===== config.mk =====
export PLATFORM = ihp-sg13g2
export DESIGN_NAME = load_store_unit
export DESIGN_NICKNAME = d
export VERILOG_FILES = /design/src/rtl/load_store_unit_pkg.sv /design/src/rtl/load_store_unit_lane_align.sv /design/src/rtl/load_store_unit.sv
export SDC_FILE = /design/constraint.sdc
export NUM_CORES = 1
export LEC_CHECK = 0
export CAP_MARGIN = 20
export CORE_MARGIN = 18
export CORE_UTILIZATION = 45
export DETAILED_ROUTE_END_ITERATION = 10
export DONT_BUFFER_PORTS = 1
export MAX_ROUTING_LAYER = Metal4
export PLACE_DENSITY = 0.73
export SETUP_SLACK_MARGIN = 0.1
export SLEW_MARGIN = 0
export SYNTH_ARGS = -nofsm -noshare
export SYNTH_HDL_FRONTEND = slang
export SYNTH_SLANG_ARGS = --single-unit

===== constraint.sdc =====
create_clock -name clk -period 1.3 [get_ports clk]
set_clock_uncertainty 0.05 [all_clocks]
set_input_delay 0.26 -clock clk [delete_from_list [all_inputs] [get_ports clk]]
set_output_delay 0.26 -clock clk [all_outputs]
set_load 0.01 [all_outputs]

===== src/rtl/load_store_unit_pkg.sv =====
// Shared instruction constants for the load/store path: decoded op, FSM states, access sizes.
// Latency: n/a (types and pure functions only).
// Backpressure: n/a.
package load_store_unit_pkg;

    typedef struct packed {
        logic lw;
        logic lh;
        logic lhu;
        logic lb;
        logic lbu;
        logic sw;
        logic sh;
        logic sb;
    } InstructionSet;

    typedef enum logic [1:0] {
        IDLE,
        REQ,
        DONE
    } lsu_state_e;

    typedef enum logic [1:0] {
        BYTE,
        HALF,
        WORD
    } access_size_e;

    function automatic logic is_aligned(input access_size_e size, input logic [1:0] addr_lo);
        case (size)
            WORD:    is_aligned = (addr_lo == 2'b00);
            HALF:    is_aligned = (addr_lo[0] == 1'b0);
            default: is_aligned = 1'b1;
        endcase
    endfunction

endpackage


===== src/rtl/load_store_unit_lane_align.sv =====
// Byte-lane enables, store-data replication and load-data extraction/extension.
// Latency: purely combinational.
// Backpressure: none; follows its inputs.
module lsu_lane_align
    import load_store_unit_pkg::*;
(
    input  access_size_e size,
    input  logic [1:0]   addr_lo,
    input  logic         sign_ext,
    input  logic [31:0]  wdata,
    input  logic [31:0]  mem_rdata,
    output logic [3:0]   be,
    output logic [31:0]  wdata_rep,
    output logic [31:0]  rdata_ext
);

    logic [31:0] shifted;

    always_comb begin
        shifted   = mem_rdata >> {addr_lo, 3'b000};
        be        = 4'b1111;
        wdata_rep = wdata;
        rdata_ext = mem_rdata;
        case (size)
            BYTE: begin
                be        = 4'b0001 << addr_lo;
                wdata_rep = {4{wdata[7:0]}};
                rdata_ext = {{24{sign_ext & shifted[7]}}, shifted[7:0]};
            end
            HALF: begin
                be        = 4'b0011 << addr_lo;
                wdata_rep = {2{wdata[15:0]}};
                rdata_ext = {{16{sign_ext & shifted[15]}}, shifted[15:0]};
            end
            default: ;
        endcase
    end

endmodule


===== src/rtl/load_store_unit.sv =====
// Single-outstanding load/store sequencer between the pipeline and a word-wide memory port.
// Latency: start -> mem_req next cycle -> done the cycle after ack; misaligned ops fault in 1 cycle.
// Backpressure: busy stalls the pipeline; mem_req is held until mem_ack with no timeout.
module load_store_unit
    import load_store_unit_pkg::*;
(
    input  logic          clk,
    input  logic          rst,
    input  InstructionSet op,
    input  logic          start,
    input  logic [31:0]   addr,
    input  logic [31:0]   wdata,
    output logic          busy,
    output logic          done,
    output logic [31:0]   rdata,
    output logic          fault,
    output logic          mem_req,
    output logic          mem_we,
    output logic [31:0]   mem_addr,
    output logic [3:0]    mem_be,
    output logic [31:0]   mem_wdata,
    input  logic          mem_ack,
    input  logic [31:0]   mem_rdata
);

    lsu_state_e   state_q, state_d;
    access_size_e size_q, req_size;
    logic [1:0]   lo_q;
    logic         sign_q, we_q, fault_q;
    logic [29:0]  addr_q;
    logic [31:0]  wdata_q, rdata_q;
    logic         req_vld, req_we, req_sign, req_aligned, accept;
    logic [3:0]   be;
    logic [31:0]  wdata_rep, rdata_ext;

    // Priority encode the one-hot op; loads win over stores, wider over narrower.
    always_comb begin
        req_vld  = 1'b1;
        req_we   = 1'b0;
        req_sign = 1'b0;
        req_size = WORD;
        if (op.lw) begin
            req_size = WORD;
        end else if (op.lh) begin
            req_size = HALF;
            req_sign = 1'b1;
        end else if (op.lhu) begin
            req_size = HALF;
        end else if (op.lb) begin
            req_size = BYTE;
            req_sign = 1'b1;
        end else if (op.lbu) begin
            req_size = BYTE;
        end else if (op.sw) begin
            req_we   = 1'b1;
        end else if (op.sh) begin
            req_we   = 1'b1;
            req_size = HALF;
        end else if (op.sb) begin
            req_we   = 1'b1;
            req_size = BYTE;
        end else begin
            req_vld  = 1'b0;
        end
    end

    assign req_aligned = is_aligned(req_size, addr[1:0]);
    assign accept      = (state_q == IDLE) && start && req_vld;

    always_comb begin
        state_d = state_q;
        case (state_q)
            IDLE:    if (accept) state_d = req_aligned ? REQ : DONE;
            REQ:     if (mem_ack) state_d = DONE;
            DONE:    state_d = IDLE;
            default: state_d = IDLE;
        endcase
    end

    always_ff @(posedge clk) begin
        if (rst) begin
            state_q <= IDLE;
            size_q  <= BYTE;
            lo_q    <= 2'b00;
            sign_q  <= 1'b0;
            we_q    <= 1'b0;
            addr_q  <= '0;
            wdata_q <= '0;
            rdata_q <= '0;
            fault_q <= 1'b0;
        end else begin
            state_q <= state_d;
            if (accept) begin
                size_q  <= req_size;
                lo_q    <= addr[1:0];
                sign_q  <= req_sign;
                we_q    <= req_we;
                addr_q  <= addr[31:2];
                wdata_q <= wdata;
                rdata_q <= '0;
                fault_q <= !req_aligned;
            end else if (state_q == REQ && mem_ack) begin
                rdata_q <= we_q ? 32'h0 : rdata_ext;
            end
        end
    end

    // Lane logic works from latched request fields so the bus stays stable while waiting.
    lsu_lane_align u_align (
        .size      (size_q),
        .addr_lo   (lo_q),
        .sign_ext  (sign_q),
        .wdata     (wdata_q),
        .mem_rdata (mem_rdata),
        .be        (be),
        .wdata_rep (wdata_rep),
        .rdata_ext (rdata_ext)
    );

    assign busy      = (state_q != IDLE);
    assign done      = (state_q == DONE);
    assign rdata     = done ? rdata_q : 32'h0;
    assign fault     = done & fault_q;
    assign mem_req   = (state_q == REQ);
    assign mem_we    = mem_req & we_q;
    assign mem_addr  = mem_req ? {addr_q, 2'b00} : 32'h0;
    assign mem_be    = mem_req ? be : 4'h0;
    assign mem_wdata = (mem_req && we_q) ? wdata_rep : 32'h0;

endmodule

===== ihp-sg13g2_excerpts/config.mk =====
# Excerpt of ihp-sg13g2/config.mk
# A value set with ?= is a default, which the design's own settings replace.
export DONT_USE_CELLS += \
sg13g2_lgcp_1 \
sg13g2_sighold \
sg13g2_slgcp_1 \
sg13g2_dfrbp_2
export IO_PLACER_V ?= Metal2
export IO_PLACER_H ?= Metal3
export CORE_MARGIN ?= 17.5
export PLACE_DENSITY ?= 0.65
export MIN_ROUTING_LAYER    ?= Metal2
export MAX_ROUTING_LAYER    ?= Metal5

===== ihp-sg13g2_excerpts/tech.lef =====
# Excerpt of ihp-sg13g2/lef/sg13g2_tech.lef
LAYER Metal2
  TYPE ROUTING ;
  DIRECTION VERTICAL ;
  PITCH 0.48 ;
  WIDTH 0.20 ;
END Metal2
LAYER Metal3
  TYPE ROUTING ;
  DIRECTION HORIZONTAL ;
  PITCH 0.42 ;
  WIDTH 0.20 ;
END Metal3
LAYER Metal4
  TYPE ROUTING ;
  DIRECTION VERTICAL ;
  PITCH 0.48 ;
  WIDTH 0.20 ;
END Metal4
LAYER Metal5
  TYPE ROUTING ;
  DIRECTION HORIZONTAL ;
  PITCH 0.42 ;
  WIDTH 0.20 ;
END Metal5
# Excerpt of ihp-sg13g2/lef/sg13g2_stdcell.lef
SITE CoreSite
  CLASS CORE ;
  SIZE 0.48 BY 3.78 ;
END CoreSite

===== ihp-sg13g2_excerpts/setRC.tcl =====
# Excerpt of ihp-sg13g2/setRC.tcl
# kohm/um and pF/um, for estimates until the routed wires are extracted.
set_layer_rc -layer Metal2 -resistance 2.53519E-03 -capacitance 1.69121E-04
set_layer_rc -layer Metal3 -resistance 1.54329E-03 -capacitance 1.82832E-04
set_layer_rc -layer Metal4 -resistance 6.31424E-04 -capacitance 1.66454E-04
set_layer_rc -layer Metal5 -resistance 6.84051E-04 -capacitance 8.57431E-05
set_wire_rc -signal -resistance 2.07259E-03 -capacitance 1.73072E-04
set_wire_rc -clock -resistance 2.48603E-03 -capacitance 1.44812E-04

===== ihp-sg13g2_excerpts/cells.lib =====
/* Parts of the Liberty data used for synthesis and timing (excerpt, values as in the source).
   Cells: for some kinds of gate, the type with the most instances after synthesis of run 1. It also
   covers part of the worst setup path after synthesis of run 1. Some of that path's arcs have their
   delay table, with only the index points near the path's slews and loads. Where several tables fit
   an arc's edges, the slowest sets its delay; tables that set no delay on this path are left out.
   Other cells, attributes and tables are omitted. */
/* ihp-sg13g2/lib/sg13g2_stdcell_typ_1p20V_25C.lib */
library (sg13g2_stdcell_typ_1p20V_25C) {
  delay_model : table_lookup;
  capacitive_load_unit (1,pf);
  leakage_power_unit : "1pW";
  time_unit : "1ns";
  voltage_unit : "1V";
  nom_temperature : 25;
  nom_voltage : 1.2;
  operating_conditions (sg13g2_stdcell_typ_1p20V_25C) {
    process : 1;
    temperature : 25;
    voltage : 1.2;
  }
  lu_table_template (TIMING_DELAY_7x7ds1) {
    variable_1 : input_net_transition;
    variable_2 : total_output_net_capacitance;
  }
  cell (sg13g2_a21oi_1) {
    area : 9.072;
    cell_leakage_power : 114.477;
    pin (Y) {
      direction : "output";
      function : "!((A1*A2)+B1)";
      max_capacitance : 0.3;
    }
    pin (A1) {
      direction : "input";
      capacitance : 0.00301392;
    }
    pin (A2) {
      direction : "input";
      capacitance : 0.00304949;
    }
    pin (B1) {
      direction : "input";
      capacitance : 0.00287829;
    }
  }
  cell (sg13g2_a221oi_1) {
    area : 14.5152;
    pin (Y) {
      direction : "output";
      function : "!((A1*A2)+(B1*B2)+C1)";
      max_capacitance : 0.3;
      timing () {
        related_pin : "C1";
        timing_sense : negative_unate;
        timing_type : combinational;
        when : "(!A1 * !A2 * B1 * !B2)";
        cell_rise (TIMING_DELAY_7x7ds1) {
          index_1 ("0.0186, 0.0966");
          index_2 ("0.001, 0.0234");
          values ( \
            "0.0608354, 0.227885", \
            "0.0892334, 0.26018" \
          );
        }
      }
    }
    pin (A1) {
      direction : "input";
      capacitance : 0.00296655;
    }
    pin (A2) {
      direction : "input";
      capacitance : 0.00300247;
    }
    pin (B1) {
      direction : "input";
      capacitance : 0.00292453;
    }
    pin (B2) {
      direction : "input";
      capacitance : 0.00302059;
    }
    pin (C1) {
      direction : "input";
      capacitance : 0.0028559;
    }
  }
  cell (sg13g2_and2_1) {
    area : 9.072;
    cell_leakage_power : 137.61;
    pin (X) {
      direction : "output";
      function : "(A*B)";
      max_capacitance : 0.3;
    }
    pin (A) {
      direction : "input";
      capacitance : 0.00254256;
    }
    pin (B) {
      direction : "input";
      capacitance : 0.00253612;
    }
  }
  cell (sg13g2_buf_8) {
    area : 23.5872;
    pin (X) {
      direction : "output";
      function : "A";
      max_capacitance : 2.4;
      timing () {
        related_pin : "A";
        timing_sense : positive_unate;
        timing_type : combinational;
        cell_fall (TIMING_DELAY_7x7ds1) {
          index_1 ("0.0186, 0.0966");
          index_2 ("0.001, 0.1872");
          values ( \
            "0.0630408, 0.128584", \
            "0.100198, 0.166951" \
          );
        }
      }
    }
    pin (A) {
      direction : "input";
      capacitance : 0.00856578;
    }
  }
  cell (sg13g2_dfrbpq_1) {
    area : 48.9888;
    cell_leakage_power : 510.516;
    pin (Q) {
      direction : "output";
      function : "IQ";
      max_capacitance : 0.3;
    }
    pin (CLK) {
      direction : "input";
      capacitance : 0.00276968;
    }
    pin (D) {
      direction : "input";
      capacitance : 0.00141962;
    }
    pin (RESET_B) {
      direction : "input";
      capacitance : 0.00508666;
    }
    ff (IQ,IQN) {
      clear : "RESET_B'";
      clocked_on : "CLK";
      next_state : "D";
    }
  }
  cell (sg13g2_nand2_1) {
    area : 7.2576;
    cell_leakage_power : 81.2456;
    pin (Y) {
      direction : "output";
      function : "!(A*B)";
      max_capacitance : 0.3;
    }
    pin (A) {
      direction : "input";
      capacitance : 0.00288593;
    }
    pin (B) {
      direction : "input";
      capacitance : 0.00297812;
    }
  }
  cell (sg13g2_nand2b_2) {
    area : 14.5152;
    pin (Y) {
      direction : "output";
      function : "!(!A_N*B)";
      max_capacitance : 0.6;
      timing () {
        related_pin : "B";
        timing_sense : negative_unate;
        timing_type : combinational;
        cell_fall (TIMING_DELAY_7x7ds1) {
          index_1 ("0.0186, 0.0966");
          index_2 ("0.001, 0.0468");
          values ( \
            "0.0274965, 0.129096", \
            "0.0485484, 0.170376" \
          );
        }
      }
    }
    pin (A_N) {
      direction : "input";
      capacitance : 0.00219968;
    }
    pin (B) {
      direction : "input";
      capacitance : 0.00561566;
    }
  }
  cell (sg13g2_nor4_2) {
    area : 21.7728;
    pin (Y) {
      direction : "output";
      function : "!(A+B+C+D)";
      max_capacitance : 0.6;
      timing () {
        related_pin : "D";
        timing_sense : negative_unate;
        timing_type : combinational;
        cell_rise (TIMING_DELAY_7x7ds1) {
          index_1 ("0.0186, 0.0966, 0.174");
          index_2 ("0.001, 0.0468");
          values ( \
            "0.0622659, 0.339914", \
            "0.0865372, 0.365531", \
            "0.10441, 0.392836" \
          );
        }
      }
    }
    pin (A) {
      direction : "input";
      capacitance : 0.00575888;
    }
    pin (B) {
      direction : "input";
      capacitance : 0.00571716;
    }
    pin (C) {
      direction : "input";
      capacitance : 0.00567206;
    }
    pin (D) {
      direction : "input";
      capacitance : 0.00553397;
    }
  }
  cell (sg13g2_o21ai_1) {
    area : 9.072;
    cell_leakage_power : 126.64;
    pin (Y) {
      direction : "output";
      function : "!((A1+A2)*B1)";
      max_capacitance : 0.3;
    }
    pin (A1) {
      direction : "input";
      capacitance : 0.00337155;
    }
    pin (A2) {
      direction : "input";
      capacitance : 0.0033406;
    }
    pin (B1) {
      direction : "input";
      capacitance : 0.00320963;
    }
  }
}

# --- Word level (Yosys, flattened, before mapping) ---
# Cells that the tools add are included.
classes:
  eq_ne: 7
  shifts: 3
  mux: 38
  bitwise: 5
  reduce_logical: 11
op_table:
  columns: ["cell", "count"]
  rows:
  - ["2-to-1 mux 32 bit", 4]
  - ["case mux 32 bit (2 select lines)", 2]
  - ["right shift 32 x 5 -> 16 bit", 1]
  - ["2-to-1 mux 2 bit", 11]
  - ["2-to-1 mux 1 bit", 17]
  - ["case mux 4 bit (2 select lines)", 1]
  - ["== test 2 x 1 -> 1 bit, second input constant", 3]
  - ["zero test 2 bit", 3]
  - ["AND 1 bit", 4]
  - ["== test 2 bit, second input constant", 2]
  - ["logical AND 1 bit", 4]
  - ["2-to-1 mux 4 bit", 1]
  - ["case mux 2 bit (2 select lines)", 1]
  - ["left shift 1 x 2 -> 4 bit, first input constant", 1]
  - ["left shift 2 x 2 -> 4 bit, first input constant", 1]
  - ["!= test 2 x 1 -> 1 bit, second input constant", 1]
  - ["!= test 2 bit, second input constant", 1]
  - ["case mux 1 bit (2 select lines)", 1]
  - ["AND reduction 2 bit", 1]
  - ["nonzero test 2 bit", 1]
  - ["OR reduction 2 bit", 1]
  - ["zero test 1 bit", 1]
  - ["NOT 1 bit", 1]
word_totals:
  ff_bits: 103
  input_bits: 108
  output_inout_bits: 105
  wordCells: 73

# --- Logic depth before layout (Yosys ltp) ---
# Gate-level depths: netlist of run 1.
depth:
  depth_word: 13
  ltp_mapped: 10
  mapped_depth_nobuf: 6

# --- Modules after synthesis ---
# From an unflattened synthesis of run 1, not the netlist that was laid out.
hier_totals:
  cells_unflattened: 796
  area_unflattened_um2: 12223.3
modules_own_cells:
  columns: ["module", "n_inst", "cells_each", "area_each_um2", "seq_area_each_um2"]
  rows:
  - ["load_store_unit", 1, 617, 10164.3, 5045.8]
  - ["lsu_lane_align", 1, 179, 2059.0, 0.0]

# --- Worst setup path before layout of run 1 ---
# No wires, ideal clock.
synth_path:
  kind: "input port to flip-flop"
  start: "in op[5] (netlist name)"
  end: "reg rdata_q[10]"
  t_arrival_ns: 1.000
  required_time_ns: 1.111
  path_slack_ns: 0.111
  cell_stages: 8
  n_path_buf: 3
  path_cell_list: "or2_1 -> nor4_2 -> a21o_2 -> buf_8 -> nand2b_2 -> buf_4 -> buf_8 -> a221oi_1"
synth_via:
  elab_chain_cells: 5
synth_rtl:
  columns: ["item", "line", "rtl"]
  rows:
  - ["start, declared", "load_store_unit.sv:9", "input InstructionSet op,"]
  - ["2-to-1 mux 1 bit", "load_store_unit.sv:47", "end else if (op.lhu) begin"]
  - ["2-to-1 mux 1 bit", "load_store_unit.sv:44", "end else if (op.lh) begin"]
  - ["2-to-1 mux 1 bit", "load_store_unit.sv:42", "if (op.lw) begin"]
  - ["logical AND 1 bit", "load_store_unit.sv:68", "assign accept = (state_q == IDLE) && start && req_vld;"]
  - ["OR reduction 2 bit (no line)", null, null]
  - ["end signal, assigned", "load_store_unit.sv:103", "rdata_q <= we_q ? 32'h0 : rdata_ext;"]
  - ["end, declared", "load_store_unit.sv:31", "logic [31:0] wdata_q, rdata_q;"]
# No other way between the ends.
# A chain may end at the register's enable or synchronous reset.

# --- Final worst setup path of run 1 ---
layout_path:
  start: "reg state_q[1]"
  end: "out mem_wdata[25]"
layout_via:
  elab_chain_cells: 3
layout_rtl:
  columns: ["item", "line", "rtl"]
  rows:
  - ["start, declared", "load_store_unit.sv:26", "lsu_state_e state_q, state_d;"]
  - ["start signal, assigned", "load_store_unit.sv:92", "state_q <= state_d;"]
  - ["== test 2 x 1 -> 1 bit", "load_store_unit.sv:124", "assign mem_req = (state_q == REQ);"]
  - ["logical AND 1 bit", "load_store_unit.sv:128", "assign mem_wdata = (mem_req && we_q) ? wdata_rep : 32'h0;"]
  - ["2-to-1 mux 32 bit", "load_store_unit.sv:128", null]
  - ["end, declared", "load_store_unit.sv:21", "output logic [31:0] mem_wdata,"]
# No other way between the ends.

# --- Cells and area after synthesis of run 1, for the excerpt's cell types ---
synth_cell_usage:
  columns: ["lib_cell", "count", "total_area_um2"]
  rows:
  - ["nand2_1", 191, 1386.2]
  - ["a21oi_1", 123, 1115.9]
  - ["dfrbpq_1", 103, 5045.8]
  - ["and2_1", 80, 725.8]
  - ["o21ai_1", 35, 317.5]
  - ["a221oi_1", 9, 130.6]
  - ["buf_8", 7, 165.1]
  - ["nor4_2", 1, 21.8]
  - ["nand2b_2", 1, 14.5]
  - ["types not in the excerpt (25)", 204, 2171.5]
  - ["all cells", 754, 11094.7]

# --- Cell delays on the worst setup path before layout of run 1 ---
# No wires, ideal clock.
synth_path_start:
  kind: "input port to flip-flop"
  port_arrival_ns: 0.2600
synth_arcs:
  columns: ["lib_cell", "pins", "edges", "in_slew_ns", "fanout", "load_pF", "arc_delay_ns"]
  rows:
  - ["or2_1", "A->X", "fall->fall", 0.0000, 3, 0.0110, 0.1145]
  - ["nor4_2", "D->Y", "fall->rise", 0.0507, 3, 0.0090, 0.1206]
  - ["a21o_2", "A1->X", "rise->rise", 0.1385, 1, 0.0087, 0.1520]
  - ["buf_8", "A->X", "rise->rise", 0.0394, 9, 0.0353, 0.0794]
  - ["nand2b_2", "B->Y", "rise->fall", 0.0318, 1, 0.0036, 0.0369]
  - ["buf_4", "A->X", "fall->fall", 0.0282, 5, 0.0308, 0.0878]
  - ["buf_8", "A->X", "fall->fall", 0.0383, 10, 0.0279, 0.0820]
  - ["a221oi_1", "C1->Y", "fall->rise", 0.0266, 1, 0.0014, 0.0668]
synth_capture:
  t_arrival_ns: 1.0000
  required_time_ns: 1.1111
  path_slack_ns: 0.1111

==> results of run 1 <==
per-layer routing:
metal	part of all wire, %	vias to the layer above	wire [um]
Metal5	0	-	0
Metal4	3.3	0	968
Metal3	44	133	12860
Metal2	53	2604	15570
Metal1	-	2963	-
state kept, by name (all words and copies together), names as in the netlist:
| signal | cells |
|---|---|
| lo_q | 2 |
| we_q | 1 |
| wdata_q | 32 |
| sign_q | 1 |
| rdata_q | 32 |
| size_q | 2 |
| addr_q | 30 |
| state_q | 2 |
| fault_q | 1 |
final cells by class:
type                    instances  area (um2)
fillers                      1206        8459
repair buffers                176        3193
tie cells                     105       762.0
flip-flops and latches        103        5053
clock inverters                 9       48.99
multi-input cells             574        5911
inverters                       9       74.39
clock buffers                  17       749.3
critical path, cell delays in order, from the launching register on:
cell	delay, ns
dfrbpq_1	0.18
nand2b_2	0.16
inv_8	0.04
nand2_2	0.06
buf_8	0.10
buf_4	0.08
buf_8	0.08
a21oi_2	0.11
synthesized netlist by cell type (2+ instances only):
library cell | count | area [um2]
buf_1 | 30 | 217.7
nor2_1 | 24 | 174.2
nor2b_1 | 12 | 108.9
nand3_1 | 8 | 72.58
nand2b_1 | 15 | 136.1
and2_1 | 80 | 725.8
buf_8 | 7 | 165.1
nor2_2 | 4 | 43.55
nand2_1 | 191 | 1386
a221oi_1 | 9 | 130.6
inv_1 | 6 | 32.66
dfrbpq_1 | 103 | 5046
a21o_1 | 18 | 228.6
a22oi_1 | 9 | 97.64
or2_1 | 4 | 36.29
mux2_1 | 16 | 290.3
a21oi_2 | 11 | 159.7
a21oi_1 | 123 | 1116
inv_2 | 2 | 14.52
or3_1 | 2 | 25.40
buf_4 | 15 | 217.7
nand3b_1 | 3 | 38.10
o21ai_1 | 35 | 317.5
nor3_1 | 4 | 36.29
buf_2 | 14 | 127.0
final timing paths:
kind	startpoint	to	slack, ns	cells after the start
worst max-delay path	state_q[1]	mem_wdata[25]	-0.10	7
worst max register to register	state_q[1]	rdata_q[28]	-0.07	11
worst min register to register	addr_q[19]	addr_q[19]	0.24	2
worst min-delay path	rst	lo_q[0]	-0.03	1
stage by stage:
stage / setup slack [ns] / cell area, um2 / std cells / hold WS (ns)
floorplan: 0.1111 / 11840 / 857 / 0.2266
global placement: -0.006757 / 12060 / 888 / 0.2308
detailed placement: -0.03863 / 12060 / 888 / 0.2355
CTS: -0.1351 / 13460 / 928 / -0.03817
global route: -0.1533 / 15790 / 993 / -0.003737
finish: -0.1017 / 15790 / 993 / -0.02611
cells by family (layout without fill, tap and decap cells):
kind of cell           count (synthesis)  in the layout  share of synthesized area, %
and+or+nand+nor                      351            351                         25.68
AOI/OAI and AO/OA                    206            206                         18.61
DFF                                  103            103                         45.48
buffers and inverters                 75            211                         7.147
muxes                                 17             17                         2.960
other                                  2            105                        0.1308
where the power goes:
group / switching (mW) / total (mW) / internal (mW)
sequential: 0.0883 / 4.59 / 4.50
combinational: 0.580 / 1.27 / 0.689
clock: 0.984 / 2.85 / 1.87
what timing repair did:
item | CTS | global route
gates resized for setup | 120 | 207
setup endpoints to repair | 165 | 176
hold buffers | 2 | 36
hold endpoints to repair | 65 | 47
pin swaps | 24 | 55
setup buffers | 12 | 29
==> flow_summary.yaml, run 1 <==
route:
  via_per_inst: 5.740
  route.detailed.drc: 0
  vias: 5700
  drtIter0Drc: 352
  wirelength_um: 29390
  wire_per_inst_um: 29.60
  firstDrtPassIters: 4
  antenna_left: 0
power:
  cellLeakagePower_nw: 660.0
  powerDensity_mw_per_mm2: 551.5
  vdd_drop_max_mv: 19.91
  finalPower_mw: 8.709
status:
  violations: "hold timing, fanout limit, setup timing"
  status: "finished with violations"
sta:
  slew_headroom_pct: 89.35
  fin_setup_tns_ns: -5.551
  drv_slew: 0
  hold_viol: 19
  worst_pin_slew_ns: 0.2669
  drv_fanout: 2
  finalCriticalPeriod_ns: 1.402
  rsz0062_at_grt: "true"
  fin_ws_ns: -0.1017
  finalSetupViolCount: 98
  holdWs_ns: -0.02611
  fin_crit_sh_pct: 107.8
  fmax_mhz: 713.4
cells_and_area:
  drive_above_1_share_pct: 32.02
  num_antenna_cells: 0
  syn_to_final_growth_pct: 42.34
  final_common_cell: "nand2_1"
  final_nets: 1094
  final_util_pct: 65.12
  final_cell_mix: "136 x nand2_1, 103 x tiehi, 99 x dfrbpq_1"
clock_tree:
  cts.htree.levels: 4
  clockBufferDepth: 2
  clock_latency_ns: 0.30
  cts_made_buffers: 17
  cts_tree: "done"
  path_clk_slew_ns: 0.03
  clock_sinks: 103
  root_buffer: "buf_8"
critical_path:
  required_ns: 0.99
  worstSetupStartpointType: "flop"
  worstPathMaxFanout: 7
  endpoint_kind: "output port"
  critical_path_class: "flop to output port"
  critPathArrivalTime_ns: 1.09
synthesis:
  netlist_instances: 754
  ys_seq_area_share_pct: 45.48
  synth.avg_cell_area_um2: 14.71
  yosys_warnings: 1
  yosys.cell_types.count: 34
  synthesis.area_mm2: 0.01110
  synth_flop_cell: "dfrbpq_1"
  synth-seq-cells: 103
grt:
  grt-busiest-layer: "Metal2"
  antenna_found_initial: 0
  grt_pass1_vias: 5647
  overflow: 0
  grt_usage_pct: 13.34
  grt_pass1_wl_um: 39840
  use_metal2_pct: 23.24
  use_metal3_pct: 15.80
  grt_use_metal4_pct: 0.2884
  grt_max_degree: 73
floorplanning:
  io_pins: 213
  row_count: 41
  core_mm2: 0.02425
  die-height_um: 193.0
  taps: 0
  start_util_pct: 45.75
  die_w_um: 193.0
  die-area_mm2: 0.03726
place:
  dp_hpwl_um: 21540
  place.gp.congestion: 0.7106
  place.port_buffers: 0
run:
  maxCapViolations: 0
min_path:
  hold_path_class: "primary input to flop"
No activity file was read; power rests on OpenSTA's default activity.
==> inputs of run 2 (changes only) <==
CELL_PAD_IN_SITES_DETAIL_PLACEMENT = 0   (was unset)
CELL_PAD_IN_SITES_GLOBAL_PLACEMENT = 1   (was unset)
PLACE_DENSITY = 0.9   (was 0.73)
==> run 2 against run 1 <==
Effect of this change:
- die area is the same
- critical path depth unchanged
- critical path type unchanged
- register-to-register slack about the same
- the flow finishes with violations (fanout limit, setup timing)
- highest routed layer unchanged
- first-iteration DRC count is 20% lower
- fmax grew 0.68%
- utilization decreased by 0.19 points
- sequential share of layout area is 0.10 points higher
- routed wire length down 0.81%
- worst setup slack gained 0.0095 ns
- cell count shrank 0.60%
- largest cell class unchanged
- largest power group unchanged
==> flow_summary.yaml, run 2 (synthesis gave the netlist of run 1 again) <==
grt:
  grt_max_degree: 73
  grt_pass1_vias: 5715
  grt_usage_pct: 13.70
  overflow: 0
  antenna_found_initial: 0
  grt_pass1_wl_um: 41270
sta:
  fin_ws_ns: -0.09214
  fin_setup_tns_ns: -3.999
  rsz0062_at_grt: "true"
  finalSetupViolCount: 100
  fmax_mhz: 718.3
  slew_headroom_pct: 76.23
  worst_pin_slew_ns: 0.5959
  hold_viol: 0
  fin_crit_sh_pct: 107.1
  drv_fanout: 3
  drv_slew: 0
  finalCriticalPeriod_ns: 1.392
cells_and_area:
  num_antenna_cells: 0
  final_nets: 1088
  multiInputGateArea_mm2: 0.005906
  drive_above_1_share_pct: 33.54
  ff_latch_area_mm2: 0.005055
  final_cell_mix: "134 x nand2_1, 103 x tiehi, 98 x dfrbpq_1"
  n_fill_cell: 1176
  final_util_pct: 64.93
  final_common_cell: "nand2_1"
  top_regs: "rdata_q x32, wdata_q x32, addr_q x30"
  syn_to_final_growth_pct: 41.93
floorplanning:
  io_pins: 213
  die-area_mm2: 0.03726
  die-height_um: 193.0
  start_util_pct: 45.75
  core_mm2: 0.02425
  row_count: 41
  taps: 0
  die_w_um: 193.0
critical_path:
  endpoint_kind: "output port"
  reg2reg_slack_ns: -0.07
  worstSetupStartpointType: "flop"
  path_cells: "nand2b_1, buf_4, inv_8, nand2_2, buf_4, buf_8, a21oi_2"
  r2r_start: "state_q[1]"
  worstPathMaxFanout: 8
  critical-path-slowest-cell: "dfrbpq_1"
  required_ns: 0.99
  cp_num_buf_inv: 4
  critPathArrivalTime_ns: 1.08
  r2r-end: "state_q[0]"
  slowest_delay_ns: 0.17
  r2r_cells: 9
  cp.depth: 7
  critical_path_class: "flop to output port"
  cp_common_cell: "buf_4"
  path_delay_family: "buffers and inverters"
status:
  violations: "fanout limit, setup timing"
  status: "finished with violations"
clock_tree:
  clock_latency_ns: 0.30
  cts_made_buffers: 17
  path_clk_slew_ns: 0.03
  clock_sinks: 103
  cts_tree: "done"
  cts.htree.levels: 4
  root_buffer: "buf_8"
  clockBufferDepth: 2
route:
  firstDrtPassIters: 4
  antenna_left: 0
  wire_per_inst_um: 29.54
  drtIter0Drc: 282
  vias: 5684
  route.detailed.drc: 0
  via_per_inst: 5.759
  wirelength_um: 29150
min_path:
  min_path_cells: 2
  hold_path_class: "primary input to flop"
  hold_end: "wdata_q[11]"
  hp-start: "wdata[11]"
power:
  cellLeakagePower_nw: 670.2
  vdd_drop_max_mv: 11.08
  powerDensity_mw_per_mm2: 553.8
run:
  maxCapViolations: 0
place:
  pre_cts_ws_ns: -0.01515
  dp_hpwl_um: 21510
  place.port_buffers: 0
  place.gp.congestion: 0.7240
==> run 2: cell count changes in the layout (fill, tap and decap cells not counted), sizes merged <==
cell | previous run | this run
dlygate4sd3 | 37 | 33
buf | 156 | 154
==> run 2: how the worst max path moves through the flow <==
stage / from / endpoint / slack, ns
after floorplan: op[5] / rdata_q[10] / 0.11
after global placement: op[5] / addr_q[1] / 0.02
after detailed placement: op[5] / addr_q[6] / -0.02
after CTS: state_q[1] / mem_wdata[21] / -0.11
after global routing: state_q[1] / mem_wdata[9] / -0.18
final: state_q[1] / mem_wdata[13] / -0.09
==> run 2: final cells by class <==
type                       count  area share [%]
tie                          105           4.839
multi-input combinational    574           37.50
timing repair buffer         170           20.03
clock inverter                 9          0.3111
inverter                       9          0.4609
sequential                   103           32.10
clock buffer                  17           4.759
==> run 2: timing repair <==
action                                 in CTS  in global routing
pin swaps                                  64                  7
setup endpoints to repair                 152                206
hold buffers                                2                 32
resized for setup                         267                 63
setup buffers                              29                 11
endpoints found under the hold margin      55                 52
==> run 2: through the flow <==
stage | power, mW | instance area (um2) | instances | hold WS (ns)
final | 8.720 | 15750 | 987 | 0.01303
after global routing | 9.006 | 15750 | 987 | -0.003839
after CTS | 8.549 | 14680 | 944 | -0.03309
after detailed placement | 5.334 | 12100 | 887 | 0.2350
after global placement | 5.319 | 12100 | 887 | 0.2316
after floorplan | 5.149 | 11840 | 857 | 0.2266
==> run 2: metal layers <==
| metal | global-route usage (%) | vias to the layer above | part of all wire [%] | routed length [um] |
|---|---|---|---|---|
| Metal1 | - | 2943 | - | - |
| Metal2 | 24.18 | 2597 | 53 | 15320 |
| Metal3 | 16.15 | 144 | 45 | 13000 |
| Metal4 | 0.09614 | 0 | 2.8 | 827 |
| Metal5 | - | - | 0 | 0 |
==> run 2: report_power, final <==
part	internal, mW	switching, mW
clock network	1.86	0.963
logic	0.712	0.598
registers	4.50	0.0802
==> run 2: worst reg2reg max path: stages (launching register included) <==
cell and delay, ns:
dfrbpq_1 0.17, buf_1 0.07, buf_1 0.06, or2_1 0.13, or2_1 0.14, a21o_2 0.22
buf_8 0.12, buf_16 0.07, o21ai_1 0.09, nor2b_1 0.11
==> inputs of run 3 (changes only) <==
ABC_AREA = 1   (was unset)
==> run 3 against run 2 <==
Effect of this change:
- sequential cell count stayed put
- via count rose by 2.6%
- synthesized cell count grew 6.5%
- clock power barely moved
- routed wire length hardly changed
- fmax grew 1.2%
- the flow still finishes with violations (fanout limit, setup timing)
- final area down 0.73%
- die area increased by 0.21%
- cell count increased by 5.9%
- worst setup slack improved by 0.017 ns
==> flow_summary.yaml, run 3 <==
status:
  status: "finished with violations"
  violations: "fanout limit, setup timing"
floorplanning:
  die_w_um: 193.2
  core_mm2: 0.02433
  start_util_pct: 45.73
  taps: 0
  row_count: 41
  die-height_um: 193.2
  die-area_mm2: 0.03734
  io_pins: 213
sta:
  fin_crit_sh_pct: 105.8
  holdWs_ns: 0.02125
  hold_viol: 0
  slew_headroom_pct: 91.06
  fin_setup_tns_ns: -2.579
  fin_ws_ns: -0.07554
  drv_fanout: 1
  drv_slew: 0
  rsz0062_at_grt: "true"
  finalCriticalPeriod_ns: 1.376
  fmax_mhz: 727.0
  worst_pin_slew_ns: 0.2241
  finalSetupViolCount: 83
critical_path:
  critical_path_class: "flop to output port"
  critical-path-slowest-cell: "dfrbpq_2"
  r2r_cells: 11
  worstPathMaxFanout: 4
  path_delay_family: "buffers and inverters"
  critPathArrivalTime_ns: 1.07
  path_cells: "inv_4, nor2_2, inv_4, buf_1, buf_8, a221oi_1, buf_2"
  cp_num_buf_inv: 5
  worstSetupStartpointType: "flop"
  required_ns: 0.99
  cp_common_cell: "inv_4"
  endpoint_kind: "output port"
  cp.depth: 7
  slowest_delay_ns: 0.19
route:
  wl_metal4_um: 874
  drtIter0Drc: 323
  drt-metal2-wl_um: 15920
  wire_per_inst_um: 27.90
  route.detailed.drc: 0
  antenna_left: 0
  via_per_inst: 5.583
  wl_metal3_um: 12370
  firstDrtPassIters: 4
  vias: 5834
  wirelength_um: 29160
clock_tree:
  cts_tree: "done"
  path_clk_slew_ns: 0.03
  clock_sinks: 103
  root_buffer: "buf_8"
  cts.htree.levels: 4
  clock_latency_ns: 0.30
  cts_made_buffers: 17
  clockBufferDepth: 2
cells_and_area:
  final_nets: 1146
  drive_above_1_share_pct: 26.79
  final_common_cell: "a21oi_1"
  top_regs: "rdata_q x32, wdata_q x32, addr_q x30"
  post_layout_nonfiller_instances: 1045
  final_cell_mix: "111 x a21oi_1, 103 x tiehi, 100 x dfrbpq_1"
  ff_latch_area_mm2: 0.005051
  num_antenna_cells: 0
  multiInputGateArea_mm2: 0.005155
  n_fill_cell: 1224
  syn_to_final_growth_pct: 40.53
place:
  pre_cts_ws_ns: -0.05372
  post-place-cells: 958
  place.port_buffers: 0
  dp_hpwl_um: 22080
  place.gp.congestion: 0.7343
grt:
  antenna_found_initial: 0
  grt_pass1_vias: 5720
  grt_max_degree: 17
  grt_pass1_wl_um: 40940
  grt_usage_pct: 13.66
  overflow: 0
synthesis:
  synth_flop_cell: "dfrbpq_1"
  ys_seq_area_share_pct: 45.36
  synth_top_area_cell: "dfrbpq_1"
  synthesis.area_mm2: 0.01112
  synth.top_cell.area_share_pct: 45.36
  synth_common_cells: "125 x a21oi_1, 103 x dfrbpq_1, 102 x nor2_1"
  synth.avg_cell_area_um2: 13.85
  yosys-top-cells-area: "dfrbpq_1 45%, a21oi_1 10%, o21ai_1 6.9%"
  yosys.cell_types.count: 29
  yosys_warnings: 1
  synth-seq-cells: 103
  netlist_instances: 803
  synth.most_common_cell: "a21oi_1"
min_path:
  hold_path_class: "primary input to flop"
  min_path_cells: 2
power:
  cellLeakagePower_nw: 672.8
  powerDensity_mw_per_mm2: 574.0
  finalPower_mw: 8.974
  vdd_drop_max_mv: 56.79
run:
  maxCapViolations: 0
-- run 3: where the power goes --
part	internal (mW)	switching, mW	total (mW)
logic	0.773	0.759	1.53
clock network	1.86	0.955	2.82
registers	4.55	0.0699	4.62
total	7.19	1.78	8.97
-- run 3: repair_timing --
item	CTS	global route
setup buffers	23	29
pin swaps	17	32
setup endpoints to repair	132	198
hold buffers	4	5
endpoints found under the hold margin	4	5
resized for setup	166	126
-- run 3: worst reg2reg max path: stages, from the launching register on --
cell,delay [ns]
dfrbpq_2,0.19
buf_1,0.07
buf_2,0.07
nor2_2,0.10
inv_2,0.07
nor2_2,0.12
buf_8,0.12
inv_16,0.04
buf_16,0.08
buf_8,0.07
o21ai_1,0.11
a21oi_1,0.05
-- run 3: final timing paths --
check | startpoint | endpoint | slack, ns
min | wdata[23] | wdata_q[23] | 0.02
min reg2reg | addr_q[13] | addr_q[13] | 0.25
max | state_q[0] | mem_be[3] | -0.08
max reg2reg | state_q[0] | wdata_q[3] | 0.03
-- run 3: stage by stage --
stage	utilization, %	instance area [um2]
5_1_grt	64.26	15630
3_5_place_dp	50.12	12190
4_1_cts	58.36	14200
6_report	64.26	15630
3_3_place_gp	50.12	12190
2_1_floorplan	-	11870
-- run 3: kinds of logic after synthesis --
| family | share of synthesized area [%] |
|---|---|
| DFF | 45.36 |
| buffers and inverters | 12.10 |
| and+or+nand+nor | 21.22 |
| other | 0.1305 |
| AOI/OAI and AO/OA | 21.18 |
-- run 3: cell type report --
cell class,count,share of cell area (%)
Multi-Input combinational cell,539,32.97
Inverter,98,4.132
Timing Repair Buffer,174,20.60
Tie cell,105,4.875
Clock inverter,9,0.3134
Sequential cell,103,32.31
Clock buffer,17,4.793
-- run 3: per-layer routing --
| metal | track usage (%) | part of all wire [%] | vias up |
|---|---|---|---|
| Metal1 | - | - | 3067 |
| Metal2 | 25.12 | 55 | 2636 |
| Metal3 | 15.32 | 42 | 131 |
| Metal4 | 0.07171 | 3.0 | 0 |
| Metal5 | - | 0 | - |
